--- config.mk ---
export PLATFORM = ihp-sg13g2
export DESIGN_NAME = param_fifo
export DESIGN_NICKNAME = d
export VERILOG_FILES = /design/src/rtl/param_fifo_pkg.sv /design/src/rtl/fifo_ram.sv /design/src/rtl/param_fifo.sv
export SDC_FILE = /design/constraint.sdc
export NUM_CORES = 2
export LEC_CHECK = 0
export BUFFER_PORTS_ARGS = -buffer_cell sg13g2_buf_4
export CORE_MARGIN = 20
export CORE_UTILIZATION = 41
export DETAILED_ROUTE_END_ITERATION = 12
export MAX_ROUTING_LAYER = Metal4
export PLACE_DENSITY_LB_ADDON = 0.05
export SETUP_SLACK_MARGIN = 0.05
export SLEW_MARGIN = 20
export SYNTH_ARGS = -nofsm -noshare
export SYNTH_HDL_FRONTEND = slang
export SYNTH_HIERARCHICAL = 1
export SYNTH_SLANG_ARGS = --single-unit
export TNS_END_PERCENT = 5
--- constraint.sdc ---
create_clock -name wr_clk -period 2 [get_ports wr_clk]
set_clock_uncertainty 0.1 [all_clocks]
set_input_delay 0 -clock wr_clk [delete_from_list [all_inputs] [get_ports wr_clk]]
set_output_delay 0 -clock wr_clk [all_outputs]
set_load 0.05 [all_outputs]
--- src/rtl/param_fifo_pkg.sv ---
// Shared definitions for param_fifo: read-mode constants and pointer sizing.
package param_fifo_pkg;

  localparam int FWFT_OFF = 0;
  localparam int FWFT_ON  = 1;

  // Address bits plus one wrap bit, so full and empty are distinguishable.
  function automatic int ptr_width(input int depth);
    return $clog2(depth) + 1;
  endfunction

endpackage

--- src/rtl/fifo_ram.sv ---
// Simple dual-port RAM: synchronous write, registered read with read enable.
module fifo_ram #(
  parameter int DATA_WIDTH = 32,
  parameter int ADDR_WIDTH = 7
) (
  input  logic                  wr_clk,
  input  logic                  reset_n,
  input  logic                  wr_en,
  input  logic [ADDR_WIDTH-1:0] wr_addr,
  input  logic [DATA_WIDTH-1:0] wr_data,
  input  logic                  rd_en,
  input  logic [ADDR_WIDTH-1:0] rd_addr,
  output logic [DATA_WIDTH-1:0] rd_data
);

  logic [DATA_WIDTH-1:0] mem [0:(1 << ADDR_WIDTH)-1];

  // NOTE: the storage array has no reset so it can map onto block RAM; only
  // the read register is cleared.
  always_ff @(posedge wr_clk) begin
    if (wr_en) mem[wr_addr] <= wr_data;
  end

  // NOTE: sequential state is always assigned with <= so every flop samples
  // pre-edge values regardless of statement order.
  always_ff @(posedge wr_clk) begin
    if (!reset_n)   rd_data <= '0;
    else if (rd_en) rd_data <= mem[rd_addr];
  end

endmodule

--- src/rtl/param_fifo.sv ---
// Single-clock parameterised FIFO with standard or first-word-fall-through
// read, registered status flags and occupancy count.
module param_fifo
  import param_fifo_pkg::*;
#(
  parameter int DATA_WIDTH    = 32,
  parameter int DATA_DEPTH    = 128,
  parameter int FWFT          = 0,
  parameter int AFULL_THRESH  = DATA_DEPTH - 2,
  parameter int AEMPTY_THRESH = 2
) (
  input  logic                             wr_clk,
  input  logic                             reset_n,
  input  logic                             wr_en_i,
  input  logic [DATA_WIDTH-1:0]            wr_data_i,
  input  logic                             rd_en_i,
  output logic [DATA_WIDTH-1:0]            rd_data_o,
  output logic                             rd_valid_o,
  output logic                             full_o,
  output logic                             empty_o,
  output logic                             almost_full_o,
  output logic                             almost_empty_o,
  output logic                             overflow_o,
  output logic                             underflow_o,
  output logic [ptr_width(DATA_DEPTH)-1:0] count_o
);

  localparam int PW      = ptr_width(DATA_DEPTH);
  localparam int AW      = PW - 1;
  localparam bit IS_FWFT = (FWFT == FWFT_ON);

  typedef logic [PW-1:0] ptr_t;

  ptr_t wr_ptr, rd_ptr, wr_ptr_nxt, rd_ptr_nxt, count_nxt;
  logic wr_acc, rd_acc, rd_legal, fetch, out_load, mem_empty;
  logic ram_vld, ram_vld_nxt, out_vld, out_vld_nxt, std_vld;
  logic full_nxt, empty_nxt;
  logic [DATA_WIDTH-1:0] ram_q, out_reg;

  fifo_ram #(
    .DATA_WIDTH(DATA_WIDTH),
    .ADDR_WIDTH(AW)
  ) u_ram (
    .wr_clk (wr_clk),
    .reset_n(reset_n),
    .wr_en  (wr_acc),
    .wr_addr(wr_ptr[AW-1:0]),
    .wr_data(wr_data_i),
    .rd_en  (fetch),
    .rd_addr(rd_ptr[AW-1:0]),
    .rd_data(ram_q)
  );

  // In FWFT mode a word moves memory -> RAM read register (ram_vld) ->
  // output register (out_vld); both stages count as stored words.
  // NOTE: every always_comb output gets a default first so no path can infer
  // a latch.
  always_comb begin
    mem_empty   = (wr_ptr == rd_ptr);
    wr_acc      = wr_en_i && !full_o;
    rd_legal    = IS_FWFT ? out_vld : !empty_o;
    rd_acc      = rd_en_i && rd_legal;
    out_load    = IS_FWFT && ram_vld && (!out_vld || rd_acc);
    fetch       = IS_FWFT ? (!mem_empty && (!ram_vld || out_load)) : rd_acc;
    wr_ptr_nxt  = wr_ptr + ptr_t'(wr_acc);
    rd_ptr_nxt  = rd_ptr + ptr_t'(fetch);
    ram_vld_nxt = IS_FWFT && (fetch || (ram_vld && !out_load));
    out_vld_nxt = IS_FWFT && (out_load || (out_vld && !rd_acc));
    count_nxt   = (wr_ptr_nxt - rd_ptr_nxt) + ptr_t'(ram_vld_nxt) + ptr_t'(out_vld_nxt);
    if (IS_FWFT) begin
      full_nxt  = (count_nxt == ptr_t'(DATA_DEPTH));
      empty_nxt = !out_vld_nxt;
    end else begin
      full_nxt  = (wr_ptr_nxt[AW] != rd_ptr_nxt[AW]) &&
                  (wr_ptr_nxt[AW-1:0] == rd_ptr_nxt[AW-1:0]);
      empty_nxt = (wr_ptr_nxt == rd_ptr_nxt);
    end
  end

  always_ff @(posedge wr_clk) begin
    if (!reset_n) begin
      wr_ptr         <= '0;
      rd_ptr         <= '0;
      ram_vld        <= 1'b0;
      out_vld        <= 1'b0;
      out_reg        <= '0;
      std_vld        <= 1'b0;
      count_o        <= '0;
      full_o         <= 1'b0;
      empty_o        <= 1'b1;
      almost_full_o  <= 1'b0;
      almost_empty_o <= 1'b1;
      overflow_o     <= 1'b0;
      underflow_o    <= 1'b0;
    end else begin
      wr_ptr         <= wr_ptr_nxt;
      rd_ptr         <= rd_ptr_nxt;
      ram_vld        <= ram_vld_nxt;
      out_vld        <= out_vld_nxt;
      if (out_load) out_reg <= ram_q;
      std_vld        <= !IS_FWFT && rd_acc;
      count_o        <= count_nxt;
      full_o         <= full_nxt;
      empty_o        <= empty_nxt;
      almost_full_o  <= (count_nxt >= ptr_t'(AFULL_THRESH));
      almost_empty_o <= (count_nxt <= ptr_t'(AEMPTY_THRESH));
      overflow_o     <= wr_en_i && full_o;
      underflow_o    <= rd_en_i && !rd_legal;
    end
  end

  assign rd_valid_o = IS_FWFT ? out_vld : std_vld;
  assign rd_data_o  = IS_FWFT ? out_reg : ram_q;

endmodule

==> After elaboration in Yosys (flattened, before gate mapping) <==
Memory sizes are Yosys's and may differ from the RTL's. A register that Yosys moved wholly into a read port is not among the register bits.
Index checks and enable logic that the tools add are counted.
{ "word_totals": {"input_bits": 36, "elab_cells": 29, "regBits": 31, "ramBits": 4096, "memories": 1, "out_inout_bits": 47} }
{ "mem_list": {"columns": ["name", "depth", "word_bits", "read_ports", "rd_clocked_by_memory_dff", "wr", "line", "source"], "rows": [
  ["u_ram.mem", 128, 32, 1, 1, 1, "fifo_ram.sv:16", "logic [DATA_WIDTH-1:0] mem [0:(1 << ADDR_WIDTH)-1];"]
]} }
{ "classes": {"reduce_logical": 8, "mux": 2, "addsub": 3, "magnitude_cmp": 2, "n_eq_ne": 3} }
{ "ops": {"columns": ["operator", "count"], "rows": [
  ["$add A8 B1 Y8", 2],
  ["$eq A8 B8 Y1", 1],
  ["$ge A8 B7 Y1 const B", 1],
  ["$le A8 B2 Y1 const B", 1],
  ["$sub A8 B8 Y8", 1],
  ["$eq A7 B7 Y1", 1],
  ["$logic_and A1 B1 Y1", 5],
  ["$logic_not A1 Y1", 3],
  ["$mux W1", 2],
  ["$ne A1 B1 Y1", 1]
]} }

==> Depth between registers and ports, before layout <==
{ "logic_depth": {"word_depth": 5, "mapped_depth": 12, "mapped_depth_nobuf": 11} }

==> Cells and area by module <==
Netlist, hierarchy kept.
{ "by_module_without_submodules": {"columns": ["mod", "seq_area_each_um2", "n_inst", "cells_each", "area_each_um2"], "rows": [
  ["fifo_ram", 202225.8, 1, 12193, 354212.0],
  ["param_fifo", 1518.7, 1, 192, 3160.7]
]} }

==> Least setup slack after synthesis <==
OpenSTA, ideal clock, no wires.
{ "synth_path": {"path_kind": "flip-flop to flip-flop", "start": "reg full_o", "end": "reg almost_empty_o", "setup_ps": 117, "arrival_time_ps": 1718, "n_path_buf": 0, "t_required_ps": 1783, "synth_period_minus_slack_ps": 1935, "slack_ps": 65, "stages_incl_launch_ff": 11, "path_cell_list": "dfrbpq_1 nand3b_1 nor4_2 xnor2_1 nand2b_2 nand3_1 a221oi_1 nor2_1 xor2_1 nor4_2 a21o_1"} }
{ "synth_between": {"elab_chain_cells": 5} }
{ "synth_rtl": {"columns": ["item", "line", "source"], "rows": [
  ["start: declaration", "param_fifo.sv:19", "output logic full_o,"],
  ["start signal: assignment", "param_fifo.sv:103", "full_o <= full_nxt;"],
  ["$logic_not A1 Y1", "param_fifo.sv:60", "wr_acc = wr_en_i && !full_o;"],
  ["$logic_and A1 B1 Y1", "param_fifo.sv:60", null],
  ["$add A8 B1 Y8", "param_fifo.sv:65", "wr_ptr_nxt = wr_ptr + ptr_t'(wr_acc);"],
  ["$sub A8 B8 Y8", "param_fifo.sv:69", "count_nxt = (wr_ptr_nxt - rd_ptr_nxt) + ptr_t'(ram_vld_nxt) + ptr_t'(out_vld_nxt);"],
  ["$le A8 B2 Y1", "param_fifo.sv:106", "almost_empty_o <= (count_nxt <= ptr_t'(AEMPTY_THRESH));"],
  ["end signal: assignment", "param_fifo.sv:106", null],
  ["end: declaration", "param_fifo.sv:22", "output logic almost_empty_o,"]
]} }
Every way passes these cells.
A chain may end at the register's enable or synchronous reset.

==> summary.md <==
| Metric | Value |
|---|---|
| Clock share of power | `0.390` |
| Hpwl dp | `713000 um` |
| Die Wd | `974 um` |
| Measured slew at the worst slew-check pin | `753 ps` |
| Mapped Area | `357000 sq um` |
| Dpl cell area | `409000 sq um` |
| Vias | `116000` |
| LEAKAGE | `29.8 uW` |
| Initial antenna violation count | `53` |
| Hold crit path type | `in -> reg` |
| Root buf cell | `buf_16` |
| Failing checks | `fanout limit, setup timing` |
| Critical path class | `reg -> reg` |
| Metal4 routed WL | `18300 um` |
| GRT Util Overall | `0.171` |
| RSZ-0062 raised after global routing | `true` |
| Max_cap viols | `0` |
| Mean Syn Cell Area | `28.9 sq um` |
| Share of Yosys cell area claimed by the top area cell type | `0.570` |
| Routed WL per cell | `49.0 um` |
| FF+latch count, synth | `4159` |
| Final TNS setup | `-17700 ps` |
| Tcrit/Tclk final | `1.34` |
| Site Rows | `246` |
| ANT nets after route | `0` |
| Post-synth top cells | `4259 x mux2_1, 4159 x dfrbpq_1, 1078 x mux4_1, 502 x buf_1, 420 x buf_8` |
| Routed Wire Length | `941000 um` |
| Max-fanout violation count | `9` |
| Sequential share of the synthesized area | `0.570` |
| Clk buf depth | `5` |
| Die Span Y | `974 um` |
| Switching Fraction | `0.161` |
| Crit. End Element | `flip-flop` |
| Worst vdd ir | `14.0 mV` |
| Final Hold Fails | `0` |
| CP max FO | `4` |
| Register area | `204000 sq um` |
| CTS Sinks | `4159` |
| Share of cells above drive strength 1 | `0.148` |
| Skew-Pair Late Insertion Delay | `620 ps` |
| Post-route non-filler standard cell count | `19200` |
| Port Buffers | `82` |
| Multi-input gate area | `132000 sq um` |
| Final setup viols | `109` |
| IO Count | `83` |
| Filler cells | `44500` |
| CTS tree | `done` |
| Initial Utilization | `0.412` |
| Synth warn | `4` |
| Fin area | `449000 sq um` |
| Rel. slew slack | `0.700` |
| Cell count after synthesis | `12400` |
| DRC viols | `0` |
| Initial drt markers | `5585` |
| Seq pwr share | `0.561` |
| Gr ovfl total | `0` |
| Metal3 Routed Length | `460000 um` |
| Vias per inst | `6.04` |
| Combinational power share | `0.050` |
| Period minus WS final | `2680 ps` |
| Area delta synth->final | `25.6%` |
| Count leader, synth | `mux2_1` |
| Drt pass-1 iters | `5` |
| Post-synth top flop | `dfrbpq_1` |
| Critical Path RT | `2320 ps` |
| Psw | `33100 uW` |
| Slew Limit Fails | `0` |
| Leading area contributor after synthesis | `dfrbpq_1` |
| Max Clock Freq | `373 MHz` |
| Core ar. | `868000 sq um` |
| GP Congestion | `0.594` |
| Pin count of the biggest net entering global routing | `17` |
| Placed cell count | `18200` |
| Worst-path clk slew | `20 ps` |
| DRT Metal2 WL | `462000 um` |
| N_taps | `0` |
| Final WS setup | `-678 ps` |
| Outcome | `finished, violations left` |
| Vias in the first global route | `128000` |
| Pwr dens | `457 nW/um^2` |
| Post-layout nets | `19200` |
| Worst path arrival time | `3000 ps` |
| H-tree levels | `7` |
| Die area | `948000 sq um` |
| CP Launch Type | `flip-flop` |
| Internal power | `172000 uW` |
| Hold Slack | `123 ps` |
| Tot Pwr | `205000 uW` |
| CTS Buf Count | `717` |
| Number of distinct library cells after synthesis | `39` |
| Largest cells by area after synthesis | `dfrbpq_1 57%, mux2_1 22%, mux4_1 11%` |
| First-pass GRT wire length | `1270000 um` |
==> cell type report <==
class                   count  area share
tie cells                4159      0.0672
flip-flops and latches   4159       0.454
diodes                     24    0.000291
clock buffers             725      0.0732
repair buffers           3378       0.111
clock inverters             1   0.0000121
inverters                  31    0.000420
multi-input cells        6738       0.294
==> power groups by stage <==
stage	clock network (uW)	logic, uW	registers, uW
finish	79900	10200	115000
global route	83500	11000	115000
CTS	80300	10000	115000
detailed placement	0	9750	116000
global placement	0	9760	116000
floorplan	0	6040	116000
==> layout by cell type (no fill, tap or decap), types with 7 or more instances in the layout <==
cell type | netlist | final
nand4_1 | 31 | 31
mux2_1 | 4259 | 4253
nor3_2 | 2 | 9
tiehi | 2 | 4159
a22oi_1 | 112 | 112
nand2_2 | 4 | 22
dlygate4sd3_1 | 0 | 86
buf_8 | 420 | 742
antennanp | 0 | 24
nor2b_2 | 3 | 7
and2_1 | 61 | 57
xnor2_1 | 18 | 18
nand2_1 | 196 | 178
nor3_1 | 30 | 23
nand3_1 | 94 | 94
nor2b_1 | 27 | 23
a21oi_2 | 0 | 28
a21oi_1 | 90 | 62
xor2_1 | 14 | 14
buf_1 | 502 | 1343
nand2b_2 | 5 | 9
a21o_1 | 12 | 8
a221oi_1 | 89 | 89
nand2b_1 | 137 | 133
buf_4 | 359 | 443
nor2_2 | 4 | 47
nor2_1 | 216 | 173
nor4_2 | 4 | 12
o21ai_1 | 202 | 202
mux4_1 | 1078 | 1078
dfrbpq_1 | 4159 | 4155
inv_1 | 29 | 25
or2_1 | 24 | 22
buf_2 | 129 | 548
buf_16 | 45 | 940
==> critical path, cell delays in order, from the launching register on <==
cell and delay [ps]:
dfrbpq_2 200, buf_16 90, buf_16 80, buf_16 80, buf_16 80, buf_16 80, buf_16 80, buf_16 70
buf_1 70, buf_1 100, mux4_1 130, mux4_1 250, nor2_2 110, nor4_2 410, buf_4 220, a22oi_1 220
nand4_1 110
==> cell families after synthesis <==
logic type      synth area share
mux                        0.331
flops                      0.570
buf+inv                   0.0620
simple gates              0.0206
compound gates            0.0149
xor+xnor                 0.00130
other cells            0.0000406
==> repair_timing <==
action | 4_1_cts | 5_1_grt
gates resized for setup | 212 | 282
endpoints found under the setup margin | 1920 | 2012
hold endpoints to repair | 3676 | 40
pin swaps | 56 | 106
hold buffers | 81 | 6
setup buffers | 55 | 117
==> final timing paths <==
check                                       start                 to  slack (ps)  cells after the start
worst max-delay path                    rd_ptr[2]   u_ram/rd_data[3]        -680                     16
worst min-delay path                 wr_data_i[0]   u_ram/mem[29][0]         120                      3
worst max register to register          rd_ptr[2]   u_ram/rd_data[3]        -680                     16
worst min register to register  u_ram/mem[84][14]  u_ram/mem[84][14]         210                      1
==> flip-flops by register name (all words and copies together) (netlist names), 8 cells and up <==
register	flops
rd_ptr	8
u_ram/mem	4096
count_o	8
u_ram/rd_data	32
wr_ptr	8
==> routing by layer <==
| metal | part of all wire | vias to the layer above | global-route usage |
|---|---|---|---|
| Metal3 | 0.49 | 1387 | 0.223 |
| Metal1 | - | 59700 | - |
| Metal2 | 0.49 | 55000 | 0.275 |
| Metal4 | 0.019 | 0 | 0.00255 |
| Metal5 | 0 | - | - |
==> through the flow <==
step / utilization / setup slack [ps]
3_3_place_gp: 0.472 / -1210
2_1_floorplan: - / 64.6
6_report: 0.517 / -678
3_5_place_dp: 0.472 / -1170
5_1_grt: 0.517 / -818
4_1_cts: 0.513 / -706
No activity file was read; power rests on OpenSTA's default activity.
